--- config.mk ---
export PLATFORM = asap7
export DESIGN_NAME = store_merge_rmw_flat
export DESIGN_NICKNAME = d
export VERILOG_FILES = /design/src/rtl/store_merge_rmw_pkg.sv /design/src/rtl/store_merge_rmw_if.sv /design/src/rtl/store_merge_rmw_lane_merge.sv /design/src/rtl/store_merge_rmw.sv /design/src/flat_wrapper.sv
export SDC_FILE = /design/constraint.sdc
export NUM_CORES = 1
export LEC_CHECK = 0
export ABC_CLOCK_PERIOD_IN_PS = 953
export BUFFER_PORTS_ARGS = -buffer_cell BUFx2_ASAP7_75t_R
export CORE_ASPECT_RATIO = 1.75
export CORE_MARGIN = 1
export CORE_UTILIZATION = 40
export CORNER = TC
export CTS_CLUSTER_DIAMETER = 8
export DETAILED_ROUTE_END_ITERATION = 6
export GPL_TIMING_DRIVEN = 0
export HOLD_SLACK_MARGIN = 2.0
export PLACE_DENSITY = 0.65
export SETUP_SLACK_MARGIN = 40.0
export SYNTH_ARGS = -nofsm -noshare
export SYNTH_HDL_FRONTEND = slang
export SYNTH_SLANG_ARGS = --single-unit
--- constraint.sdc ---
# times in ps, capacitances in fF
create_clock -name Clk -period 953 [get_ports Clk]
set_clock_uncertainty 20 [all_clocks]
set_input_delay 142.95 -clock Clk [delete_from_list [all_inputs] [get_ports Clk]]
set_output_delay 142.95 -clock Clk [all_outputs]
set_load 5 [all_outputs]
--- src/rtl/store_merge_rmw_pkg.sv ---
// Shared encodings for the store merge path: access sizes and FSM states.
package store_merge_rmw_pkg;

  // Access size encoding shared with the load-side masking logic.
  typedef enum logic [1:0] {
    SZ_WORD = 2'd0,
    SZ_BYTE = 2'd1,
    SZ_HALF = 2'd2,
    SZ_ILL  = 2'd3
  } size_e;

  typedef enum logic [2:0] {
    ST_IDLE   = 3'd0,
    ST_RD     = 3'd1,
    ST_RDWAIT = 3'd2,
    ST_WR     = 3'd3,
    ST_ERR    = 3'd4
  } state_e;

  localparam int unsigned CNT_W = 3;

endpackage

--- src/rtl/store_merge_rmw_if.sv ---
// Store request and data-memory bus between the MEM stage and store_merge_rmw.
interface store_merge_rmw_if #(
  parameter int ADDR_W = 32
) ();
  logic              StoreReq;
  logic [ADDR_W-1:0] StoreAdr;
  logic [31:0]       StoreData;
  logic [1:0]        Bytes2Store;
  logic              Ready;
  logic              Done;
  logic              Error;
  logic              MemRdEn;
  logic              MemWrEn;
  logic [ADDR_W-3:0] MemWordAdr;
  logic [31:0]       MemRdData;
  logic [31:0]       MemWrData;

  // Store unit side.
  modport slave (
    input  StoreReq, StoreAdr, StoreData, Bytes2Store, MemRdData,
    output Ready, Done, Error, MemRdEn, MemWrEn, MemWordAdr, MemWrData
  );

  // Requester / memory side.
  modport master (
    output StoreReq, StoreAdr, StoreData, Bytes2Store, MemRdData,
    input  Ready, Done, Error, MemRdEn, MemWrEn, MemWordAdr, MemWrData
  );
endinterface

--- src/rtl/store_merge_rmw_lane_merge.sv ---
// Big-endian lane merge of right-justified store data into a memory word,
// plus size/alignment legality.
module store_lane_merge
  import store_merge_rmw_pkg::*;
(
  input  logic [31:0] old_word,
  input  logic [31:0] store_data,
  input  logic [1:0]  offset,
  input  size_e       size,
  output logic [31:0] merged_word,
  output logic        illegal
);

  // Replace only the addressed lanes; offset 0 is the most significant byte.
  always_comb begin
    merged_word = old_word;
    illegal     = 1'b0;
    case (size)
      SZ_WORD: begin
        merged_word = store_data;
        illegal     = (offset != 2'd0);
      end
      SZ_BYTE: begin
        case (offset)
          2'd0: merged_word[31:24] = store_data[7:0];
          2'd1: merged_word[23:16] = store_data[7:0];
          2'd2: merged_word[15:8]  = store_data[7:0];
          default: merged_word[7:0] = store_data[7:0];
        endcase
      end
      SZ_HALF: begin
        case (offset)
          2'd0: merged_word[31:16] = store_data[15:0];
          2'd1: merged_word[23:8]  = store_data[15:0];
          2'd2: merged_word[15:0]  = store_data[15:0];
          default: illegal = 1'b1;
        endcase
      end
      default: illegal = 1'b1;
    endcase
  end

endmodule

--- src/rtl/store_merge_rmw.sv ---
// Store unit: word stores written directly, sub-word stores via
// read-modify-write against a word memory with fixed read latency.
module store_merge_rmw
  import store_merge_rmw_pkg::*;
#(
  parameter int ADDR_W     = 32,
  parameter int MEM_RD_LAT = 1
) (
  input  logic             Clk,
  input  logic             Reset_n,
  store_merge_rmw_if.slave bus
);

  state_e            state_q, state_d;
  logic [ADDR_W-1:0] adr_q, adr_d;
  logic [31:0]       data_q, data_d;
  size_e             size_q, size_d;
  logic [CNT_W-1:0]  cnt_q, cnt_d;
  logic              ready_q, ready_d;
  logic              done_q, done_d;
  logic              error_q, error_d;
  logic              rd_en_q, rd_en_d;
  logic              wr_en_q, wr_en_d;
  logic [31:0]       wr_data_q, wr_data_d;

  logic [1:0]  mrg_offset;
  size_e       mrg_size;
  logic [31:0] mrg_data;
  logic [31:0] mrg_word;
  logic        mrg_illegal;

  // One merge instance: checks the incoming request in IDLE, merges the latched one later.
  always_comb begin
    if (state_q == ST_IDLE) begin
      mrg_offset = bus.StoreAdr[1:0];
      mrg_size   = size_e'(bus.Bytes2Store);
      mrg_data   = bus.StoreData;
    end else begin
      mrg_offset = adr_q[1:0];
      mrg_size   = size_q;
      mrg_data   = data_q;
    end
  end

  store_lane_merge u_merge (
    .old_word    (bus.MemRdData),
    .store_data  (mrg_data),
    .offset      (mrg_offset),
    .size        (mrg_size),
    .merged_word (mrg_word),
    .illegal     (mrg_illegal)
  );

  // Next-state and registered-output computation.
  always_comb begin
    state_d   = state_q;
    adr_d     = adr_q;
    data_d    = data_q;
    size_d    = size_q;
    cnt_d     = cnt_q;
    wr_data_d = wr_data_q;
    done_d    = 1'b0;
    error_d   = 1'b0;
    rd_en_d   = 1'b0;
    wr_en_d   = 1'b0;
    case (state_q)
      ST_IDLE: begin
        if (bus.StoreReq) begin
          adr_d  = bus.StoreAdr;
          data_d = bus.StoreData;
          size_d = size_e'(bus.Bytes2Store);
          if (mrg_illegal) begin
            state_d = ST_ERR;
            done_d  = 1'b1;
            error_d = 1'b1;
          end else if (size_e'(bus.Bytes2Store) == SZ_WORD) begin
            state_d   = ST_WR;
            wr_en_d   = 1'b1;
            done_d    = 1'b1;
            wr_data_d = bus.StoreData;
          end else begin
            state_d = ST_RD;
            rd_en_d = 1'b1;
          end
        end
      end
      ST_RD: begin
        cnt_d   = CNT_W'(MEM_RD_LAT);
        state_d = ST_RDWAIT;
      end
      ST_RDWAIT: begin
        cnt_d = cnt_q - 1'b1;
        // Capture on the cycle the count steps to zero, i.e. while read data is valid.
        if (cnt_q == CNT_W'(1)) begin
          wr_data_d = mrg_word;
          state_d   = ST_WR;
          wr_en_d   = 1'b1;
          done_d    = 1'b1;
        end
      end
      ST_WR:   state_d = ST_IDLE;
      ST_ERR:  state_d = ST_IDLE;
      default: state_d = ST_IDLE;
    endcase
    ready_d = (state_d == ST_IDLE);
  end

  // State and output registers with synchronous active-low reset.
  always_ff @(posedge Clk) begin
    if (!Reset_n) begin
      state_q   <= ST_IDLE;
      adr_q     <= '0;
      data_q    <= '0;
      size_q    <= SZ_WORD;
      cnt_q     <= '0;
      ready_q   <= 1'b1;
      done_q    <= 1'b0;
      error_q   <= 1'b0;
      rd_en_q   <= 1'b0;
      wr_en_q   <= 1'b0;
      wr_data_q <= '0;
    end else begin
      state_q   <= state_d;
      adr_q     <= adr_d;
      data_q    <= data_d;
      size_q    <= size_d;
      cnt_q     <= cnt_d;
      ready_q   <= ready_d;
      done_q    <= done_d;
      error_q   <= error_d;
      rd_en_q   <= rd_en_d;
      wr_en_q   <= wr_en_d;
      wr_data_q <= wr_data_d;
    end
  end

  assign bus.Ready      = ready_q;
  assign bus.Done       = done_q;
  assign bus.Error      = error_q;
  assign bus.MemRdEn    = rd_en_q;
  assign bus.MemWrEn    = wr_en_q;
  assign bus.MemWordAdr = adr_q[ADDR_W-1:2];
  assign bus.MemWrData  = wr_data_q;

endmodule

--- src/flat_wrapper.sv ---
// flat-port wrapper written by rule: the top's interface ports become plain ports
module store_merge_rmw_flat import store_merge_rmw_pkg::*;
#(
  parameter int ADDR_W     = 32,
  parameter int MEM_RD_LAT = 1
)
  (Clk, Reset_n, bus_StoreReq, bus_StoreAdr, bus_StoreData, bus_Bytes2Store, bus_MemRdData, bus_Ready, bus_Done, bus_Error, bus_MemRdEn, bus_MemWrEn, bus_MemWordAdr, bus_MemWrData);
  store_merge_rmw_if #(.ADDR_W(ADDR_W)) bus_i ();
  input  logic Clk;
  input  logic Reset_n;
  input wire logic [$bits(bus_i.StoreReq)-1:0] bus_StoreReq;
  input wire logic [$bits(bus_i.StoreAdr)-1:0] bus_StoreAdr;
  input wire logic [$bits(bus_i.StoreData)-1:0] bus_StoreData;
  input wire logic [$bits(bus_i.Bytes2Store)-1:0] bus_Bytes2Store;
  input wire logic [$bits(bus_i.MemRdData)-1:0] bus_MemRdData;
  output wire logic [$bits(bus_i.Ready)-1:0] bus_Ready;
  output wire logic [$bits(bus_i.Done)-1:0] bus_Done;
  output wire logic [$bits(bus_i.Error)-1:0] bus_Error;
  output wire logic [$bits(bus_i.MemRdEn)-1:0] bus_MemRdEn;
  output wire logic [$bits(bus_i.MemWrEn)-1:0] bus_MemWrEn;
  output wire logic [$bits(bus_i.MemWordAdr)-1:0] bus_MemWordAdr;
  output wire logic [$bits(bus_i.MemWrData)-1:0] bus_MemWrData;
  assign bus_i.StoreReq = bus_StoreReq;
  assign bus_i.StoreAdr = bus_StoreAdr;
  assign bus_i.StoreData = bus_StoreData;
  assign bus_i.Bytes2Store = bus_Bytes2Store;
  assign bus_i.MemRdData = bus_MemRdData;
  assign bus_Ready = bus_i.Ready;
  assign bus_Done = bus_i.Done;
  assign bus_Error = bus_i.Error;
  assign bus_MemRdEn = bus_i.MemRdEn;
  assign bus_MemWrEn = bus_i.MemWrEn;
  assign bus_MemWordAdr = bus_i.MemWordAdr;
  assign bus_MemWrData = bus_i.MemWrData;
  store_merge_rmw #(.ADDR_W(ADDR_W), .MEM_RD_LAT(MEM_RD_LAT)) u_core (.Clk(Clk), .Reset_n(Reset_n), .bus(bus_i));
endmodule
-- After elaboration in Yosys (flattened, before gate mapping)
Cells that the tools add are included.
- bits in registers: 109
- bits of input ports: 101
- word-level logic and storage cells: 73
- $add $sub $neg: 1
- equal/unequal tests: 11
- mux-type cells: 34
- bitwise gates (word level): 3
- reductions and logical operators: 13
- operators by type and width (kind ; number):
    $mux W32 ; 4
    $pmux W32 S3 ; 1
    $pmux W32 S2 ; 1
    $mux W8 ; 6
    $pmux W8 S2 ; 2
    $mux W1 ; 9
    $mux W3 ; 3
    $pmux W3 S3 ; 1
    $eq A3 B1 Y1 const B ; 2
    $logic_not A2 Y1 ; 3
    $logic_not A3 Y1 ; 2
    $mux W2 ; 3
    $ne A2 B2 Y1 const B ; 3
    $pmux W3 S2 ; 1
    $reduce_bool A2 Y1 ; 3
    $reduce_and A5 Y1 ; 1
    $eq A2 B1 Y1 const B ; 2
    $eq A2 B2 Y1 const B ; 2
    $pmux W1 S2 ; 2
    $reduce_or A4 Y1 ; 1
    $eq A3 B2 Y1 const B ; 1
    $not A1 Y1 ; 3
    $pmux W1 S3 ; 1
    $reduce_and A3 Y1 ; 1
    other kinds (4) ; 4

-- Longest topological paths before layout
Gate-level depths: netlist of the first run.
- depth in word-level cells: 10
- mapped depth: 10
- gate-level depth less buffers: 6

-- By module
A second synthesis of the first run with hierarchy kept.
- cell total of the unflattened synthesis: 873
- area, all modules: 102.454 µm²
- modules (own cells, without submodules) (module ; instances ; cells each ; area an instance (µm²)):
    store_merge_rmw ; 1 ; 633 ; 78.324
    store_lane_merge ; 1 ; 240 ; 24.130

-- Worst setup path before layout of the first run
No wires, ideal clock.
- path type: in2reg
- from: in bus_Bytes2Store[0]
- to: reg u_core.wr_data_q[17], in the netlist u_core.bus.MemWrData[17]
- arrival time: 369.5 ps
- data required time: 912.6 ps
- path slack: 543.1 ps
- stages: 8
- path buffers: 2
- cell sequence: BUFx2 INVx1 AND2x4 OA211x2 OAI21x1 AND2x4 BUFx6f AO32x2
- longest elaborated chain between the ends: 5
- elaborated cells between the ends (all ways): 12
- ends and longest elaborated chain (element ; line ; RTL):
    start, declared ; flat_wrapper.sv:14 ; input wire logic [$bits(bus_i.Bytes2Store)-1:0] bus_Bytes2Store;
    $mux W2 ; store_merge_rmw.sv:34 ; if (state_q == ST_IDLE) begin
    $eq A2 B2 Y1, or another cell as far along ; store_merge_rmw_lane_merge.sv:18 ; case (size)
    $pmux W1 S3 or $pmux W32 S3 (tied branches) ; store_merge_rmw_lane_merge.sv:18 ;
    $ne A2 B2 Y1 (no line) or $mux W32 (tied branches) ; n/a ;
    $reduce_and A5 Y1 (no line) or $pmux W32 S2 (tied branches) ; n/a ;
    end signal, assigned ; store_merge_rmw.sv:133 ; wr_data_q <= wr_data_d;
    end, declared ; store_merge_rmw.sv:24 ; logic [31:0] wr_data_q, wr_data_d;
Parallel ways exist; a longest one is shown, timed or not. The select of a mux whose other input is x is not followed.
A chain may end at the register's enable or synchronous reset.

-- Worst setup path in the final report of the first run
- from: in bus_Bytes2Store[0]
- to: reg u_core.wr_data_q[8], in the netlist u_core.bus.MemWrData[8]
Same word-level chain as after synthesis.

==> results of run 1 <==
==> cells in the mapped netlist (2+ instances only) <==
cell / count
AND2x2: 13
AND2x4: 4
AND3x1: 41
AND4x1: 10
AO211x2: 4
AO21x1: 107
AO221x1: 35
AO31x2: 14
AO32x1: 3
AO32x2: 15
AOI21x1: 19
AOI221x1: 11
AOI22x1: 6
BUFx2: 83
BUFx3: 12
BUFx4f: 2
BUFx6f: 7
DFFHQNx1: 109
INVx1: 109
NAND2x1: 31
NAND2x2: 5
NAND3x1: 3
NOR2x1: 9
OA211x2: 87
OA21x2: 23
OA22x2: 2
OAI21x1: 9
OR2x2: 17
OR3x1: 22
OR4x1: 3
==> path summary, 6_finish.rpt <==
| kind | endpoint | startpoint | slack [ps] |
|---|---|---|---|
| worst min-delay path | u_core.bus.MemWrData[23] | u_core.bus.MemWrData[23] | 43 |
| worst max-delay path | u_core.bus.MemWrData[8] | bus_Bytes2Store[0] | 569 |
| worst min register to register | u_core.bus.MemWrData[23] | u_core.bus.MemWrData[23] | 43 |
| worst max register to register | u_core.bus.MemWrData[12] | u_core.state_q[2] | 569 |
==> cells in the final DEF, fill, tap and decap left out, types with 4 or more instances in the layout <==
cell type / count
OA211x2: 87
BUFx6f: 7
AND2x2: 13
AO221x1: 35
AND3x1: 41
AOI21x1: 19
NOR2x1: 9
AO32x2: 15
OAI21x1: 9
OR3x1: 22
AOI221x1: 11
NAND2x2: 5
OA21x2: 23
AO31x2: 14
AO211x2: 4
AND2x4: 4
INVx1: 109
NAND2x1: 31
BUFx2: 248
DFFHQNx1: 109
BUFx3: 12
AND4x1: 10
AOI22x1: 6
AO21x1: 107
BUFx4: 9
OR2x2: 17
==> power by group through the flow <==
stage          Combinational (W)  Clock (W)  Sequential [W]
3_3_place_gp            0.000665          0        0.000252
2_1_floorplan           0.000551          0        0.000247
6_report                0.000672  0.0000791        0.000245
3_5_place_dp            0.000667          0        0.000252
4_1_cts                 0.000669  0.0000802        0.000245
5_1_grt                 0.000697  0.0000842        0.000248
==> per-layer routing <==
| layer | up-vias | track usage [%] | share of wire (%) |
|---|---|---|---|
| M3 | 578 | 26.2 | 52 |
| M2 | 4720 | 23.8 | 34 |
| M5 | 0 | 5.21 | 5.6 |
| M4 | 124 | 2.95 | 8.1 |
| M6 | 0 | 0 | 0 |
| M7 | - | 0 | 0 |
| M1 | 3295 | - | - |
==> cell families (layout without fill, tap and decap cells) <==
group / after synthesis / count (layout) / synth area share, %
compound gates: 338 / 338 / 40.1
xor+xnor: 1 / 1 / 0.158
buf+inv: 214 / 395 / 13.2
flops: 109 / 109 / 31.4
simple gates: 162 / 162 / 15.2
==> flip-flops by register name, indices dropped and copies added, names as in the netlist <==
| name | count |
|---|---|
| u_core.size_q | 2 |
| u_core.bus.MemRdEn | 1 |
| u_core.bus.Error | 1 |
| u_core.cnt_q | 3 |
| u_core.data_q | 32 |
| u_core.state_q | 3 |
| u_core.adr_q | 32 |
| u_core.bus.Done | 1 |
| u_core.bus.MemWrEn | 1 |
| u_core.bus.MemWrData | 32 |
| u_core.bus.Ready | 1 |
==> metrics by stage <==
step	utilization, %	instances
2_1_floorplan	-	824
3_3_place_gp	47.3	1143
3_5_place_dp	47.3	1143
4_1_cts	48.2	1159
5_1_grt	48.2	1159
6_report	48.2	1159
==> layout make-up <==
cell class	count	area, um2	share of cell area (%)
Clock buffer	9	0.919	0.764
Tap cell	154	4.49	3.74
Multi-Input combinational cell	501	56.1	46.7
Timing Repair Buffer	165	12.0	10.0
Sequential cell	109	31.8	26.4
Buffer	105	8.62	7.17
Clock inverter	7	1.43	1.19
Inverter	109	4.77	3.97
==> results.ini, run 1 <==
[cells_and_area]
syn_to_final_growth_pct = 18.6
fillers = 1406
drive_above_1_share_pct = 47.5
layout.cell_area.non_filler_um2 = 120
n_antenna_cell = 0
num-nets-final = 1101

[detailed_routing]
ant_nets = 0
wl_m3_mm = 1.68
viasPerCell = 7.52
num_vias = 8717
routedWlPerCell_um = 2.77
detailedRoute.firstPassIterationCount = 4
wirelength_mm = 3.22
drc_errors = 0
drt-m2-wl_mm = 1.10
routed-wl-m4_um = 262
drtIter0Drc = 189

[clock_tree]
insertion_delay_ps = 74
clk_pin_slew_ps = 34
clock-sinks = 109
cts_buffers = 9
postCtsSetupBuffers = 0
hold_buffers = 0
ctsResizeCount = 0
cts_root_buf = BUFx4
htreeDepth = 3
clk_path_buf_depth = 2
cts_tree = done

[die]
core_area_um2 = 249
die_w_um = 14.0
rows = 77
initial_core_util_pct = 40.6
die_h_um = 23.1
pin_count = 168
dieArea_um2 = 323

[logic_synthesis]
synth-seq-area-share_pct = 31.4
yosysTopAreaCell = DFFHQNx1
synth-main-ff-cell = DFFHQNx1
ys_types = 39
synthArstFlopShare_pct = 0
synth.area.top_cells = DFFHQNx1 (31%), OA211x2 (10%), AO21x1 (9.2%)
avgSynthCellArea_um2 = 0.123
synth_fp_nets = 925
ys_ff_latch = 109
synth.top_cell.area_share_pct = 31.4
netlist_area_um2 = 101
syn-instance-count = 824
yosys_warnings = 1

[critical_path]
start_kind = input port
crit_arrival_ps = 423
crit_type = input port to flop
critPathBufInv = 3
crit_path_end_kind = flop
crit_slowest_cell = OAI21x1
rr_worst_depth = 8
max_stage_delay_ps = 50
crit_fanout = 10
worstSetupPathDepth = 8
cp_cell_sequence = BUFx2 > INVx1 > AND2x4 > OA211x2 > OAI21x1 > AND2x4 > BUFx6f > AO32x2
crit_top_cell = AND2x4
cp_top_family = compound AO/OA/AOI/OAI gates
required_ps = 992

[min_path]
min_path_type = flop to flop
hold_depth = 1

[sta]
fmax_mhz = 2610
period_needed_ps = 384
relSlewSlack_pct = 70.5
fin_setup_tns_ps = 0
finalWorstSetupSlack_ps = 569
worst_pin_slew_ps = 94.5
hold-worst-slack_ps = 42.5
setup_viol_count_final = 0
hold_violations = 0
slew_violations = 0
rsz0062_at_grt = false
final.period_utilization_pct = 40.3

[power]
switching_share_pct = 46.2
p_comb_share_pct = 67.4
p_int_w = 0.000536
p_sw_w = 0.000461
power.total_w = 0.000997
pwr-share-clk_pct = 7.9
pwr-share-seq_pct = 24.6
ir_worst_vdd_v = 0.00159
p_leak_nw = 103
power_density_mw_per_mm2 = 8300

[placed_design]
io_buffer_count = 165
hpwl_mm = 2.56
place_ws_ps = 493
place.gp.congestion = 0.639
place_area_um2 = 118

[global_routing]
grt_first_pass_wirelength_mm = 4.66
track_usage_pct = 12.0
grt_max_degree = 22
grt_pass1_vias = 8074
grt-ovfl-total = 0

[status]
outcome = finished clean

[run]
drv_cap = 0

(Power assumes the default switching activity.)
==> run 2: changes to the inputs <==
--- a/config.mk
+++ b/config.mk
@@ -5,7 +5,8 @@
 export SDC_FILE = /design/constraint.sdc
 export NUM_CORES = 1
 export LEC_CHECK = 0
-export ABC_CLOCK_PERIOD_IN_PS = 953
+export ABC_AREA = 1
+export ABC_CLOCK_PERIOD_IN_PS = 330
 export BUFFER_PORTS_ARGS = -buffer_cell BUFx2_ASAP7_75t_R
 export CORE_ASPECT_RATIO = 1.75
 export CORE_MARGIN = 1
@@ -15,7 +16,7 @@
 export DETAILED_ROUTE_END_ITERATION = 6
 export GPL_TIMING_DRIVEN = 0
 export HOLD_SLACK_MARGIN = 2.0
-export PLACE_DENSITY = 0.65
+export PLACE_DENSITY = 0.67
 export SETUP_SLACK_MARGIN = 40.0
 export SYNTH_ARGS = -nofsm -noshare
 export SYNTH_HDL_FRONTEND = slang
==> constraint.sdc (replaced) <==
# times in ps, capacitances in fF
create_clock -name Clk -period 330 [get_ports Clk]
set_clock_uncertainty 20 [all_clocks]
set_input_delay 49.5 -clock Clk [delete_from_list [all_inputs] [get_ports Clk]]
set_output_delay 49.5 -clock Clk [all_outputs]
set_load 5 [all_outputs]
==> run 2 against run 1 <==
Against the previous run: the run now ends with negative setup slack unresolved; area after synthesis grew 5.4%; sequential power grew to 2.7 times the previous value; first-iteration DRC count shrank 34%; synthesized cell count grew 9.8%; clock-buffer cell count is the same; worst setup slack lost 620 ps; critical path depth grew 5.
==> results.ini, run 2 <==
[status]
outcome = finished with violations
violations = negative setup slack

[critical_path]
crit_path_end_kind = flop
crit_arrival_ps = 409
rr_worst_depth = 13
r2r-end = u_core.bus.MemWrData[5]
rr_startpoint = u_core.state_q[0]
r2r_slack_ps = -52
crit_type = flop to flop
required_ps = 357
crit_fanout = 8
start_kind = flop

[clock_tree]
insertion_delay_ps = 60
cts_tree = done
clock-sinks = 109
clk_path_buf_depth = 2
cts_buffers = 9
clk_pin_slew_ps = 24
cts_root_buf = BUFx8
htreeDepth = 3

[die]
dieArea_um2 = 339
core_area_um2 = 263
die_w_um = 14.4
initial_core_util_pct = 40.7
rows = 79
pin_count = 168
die_h_um = 23.6

[logic_synthesis]
synth.area.top_cells = DFFHQNx1 (30%), OAI21x1 (13%), OA21x2 (9.5%)
yosys_warnings = 1
netlist_area_um2 = 107
ys_ff_latch = 109
syn-instance-count = 905
ys_types = 24
avgSynthCellArea_um2 = 0.118
synth-seq-area-share_pct = 29.8
synth-main-ff-cell = DFFHQNx1
synthArstFlopShare_pct = 0
yosysTopAreaCell = DFFHQNx1
synth.top_cell.area_share_pct = 29.8
synth_fp_nets = 1006
ys_top_cells_by_count = INVx1 (133), OAI21x1 (115), DFFHQNx1 (109), OA21x2 (99), BUFx2 (83)
synth.most_common_cell = INVx1

[detailed_routing]
drtIter0Drc = 124
num_vias = 9073
routedWlPerCell_um = 2.37
detailedRoute.firstPassIterationCount = 6
wirelength_mm = 3.25
ant_nets = 0
routed-wl-m4_um = 285
wl_m3_mm = 1.72
routed.top_layer = M5
viasPerCell = 6.62
drt-m2-wl_mm = 1.04
drc_errors = 0

[min_path]
min_path_type = input port to flop
hold_depth = 3
hold_end = u_core.adr_q[11]
hold_start = bus_StoreAdr[11]

[cells_and_area]
fillers = 1354
syn_to_final_growth_pct = 32.5
final_cell_mix = BUFx2 (276), INVx1 (126), OAI21x1 (115), DFFHQNx1 (109), OA21x2 (99)
multi_input_comb_area_um2 = 63.6
num-nets-final = 1308
n_antenna_cell = 0
final_common_cell = BUFx2
ff_latch_area_um2 = 31.8
drive_above_1_share_pct = 46.5

[power]
ir_worst_vdd_v = 0.00683
power.total_w = 0.00291
power_density_mw_per_mm2 = 20600
p_leak_nw = 129

[sta]
rsz0062_at_grt = true
hold_violations = 0
period_needed_ps = 382
finalWorstSetupSlack_ps = -52.2
final.period_utilization_pct = 116
relSlewSlack_pct = 71.9
fmax_mhz = 2620
slew_violations = 0
worst_pin_slew_ps = 90.0
setup_viol_count_final = 35

[global_routing]
grt-ovfl-total = 0
grt_first_pass_wirelength_mm = 4.79
track_usage_pct = 11.6
grt_pass1_vias = 8580
grt_max_degree = 21

[run]
drv_cap = 0

[placed_design]
place.gp.congestion = 0.608
io_buffer_count = 166
place_ws_ps = -145
hpwl_mm = 2.45

## run 2: logic make-up after synthesis
| family | Yosys count | synth area share (%) |
|---|---|---|
| compound gates | 362 | 38.4 |
| flops | 109 | 29.8 |
| simple gates | 212 | 20.3 |
| buf+inv | 222 | 11.6 |
## run 2: cell type report
| cell class | count | share of cell area [%] |
|---|---|---|
| Buffer | 87 | 6.28 |
| Clock buffer | 9 | 1.11 |
| Clock inverter | 7 | 0.989 |
| Inverter | 135 | 4.41 |
| Multi-Input combinational cell | 575 | 45.0 |
| Sequential cell | 109 | 22.5 |
| Tap cell | 158 | 3.26 |
| Timing Repair Buffer | 290 | 16.5 |
## run 2: timing repair
action                                 CTS  global route
setup endpoints to repair              107           106
setup buffers                           45             8
pin swaps                               24            38
endpoints found under the hold margin   77             1
hold buffers                            62             1
resized for setup                      117            30
cloned                                   6             3
## run 2: per-stage QoR
stage | hold slack [ps] | setup TNS (ps) | util [%] | area (um2) | std cells
after floorplan | 37.6 | -2192 | - | 107 | 905
after global placement | 47.2 | -4988 | 47.1 | 124 | 1229
after detailed placement | 47.7 | -5207 | 47.1 | 124 | 1229
after CTS | 4.18 | -1366 | 53.0 | 139 | 1358
after global routing | 2.21 | -1865 | 53.9 | 141 | 1370
final | 5.44 | -1434 | 53.9 | 141 | 1370
## run 2: report_power, final
part           internal [W]  leakage, nW  switching [W]
logic              0.000793          101        0.00118
clock network      0.000108         3.14       0.000164
registers          0.000600         24.5      0.0000646
total               0.00150          129        0.00141
## run 2: worst max-delay path by stage
stage	start	end	slack, ps	cells past startpoint
6_report	u_core.state_q[0]	u_core.bus.MemWrData[5]	-52	13
3_5_place_dp	u_core.state_q[0]	u_core.bus.MemWrData[5]	-145	10
3_3_place_gp	u_core.state_q[0]	u_core.bus.MemWrData[4]	-140	10
2_1_floorplan	u_core.state_q[0]	u_core.bus.MemWrData[0]	-66	10
5_1_grt	u_core.state_q[0]	u_core.bus.MemWrData[4]	-62	13
4_1_cts	u_core.state_q[0]	u_core.bus.MemWrData[13]	-49	13
## run 2: critical path, cell delays in order, from the launching register on
cell and delay [ps]:
DFFHQNx1 63, BUFx3 25, NAND2x2 16, BUFx3 24, OAI21x1 14, OAI21x1 27
NAND2x2 27, NOR2x2 16, OAI21x1 16, BUFx6f 24, NAND2x2 24, INVx4 27
AOI21x1 20, NOR2x1 13
## run 2: routing by layer
metal  global-route usage [%]  up-vias
M1                          -     3565
M2                       21.6     4828
M3                       25.8      557
M4                       3.62      123
M5                       4.95        0
M6                          0        0
M7                          0        -
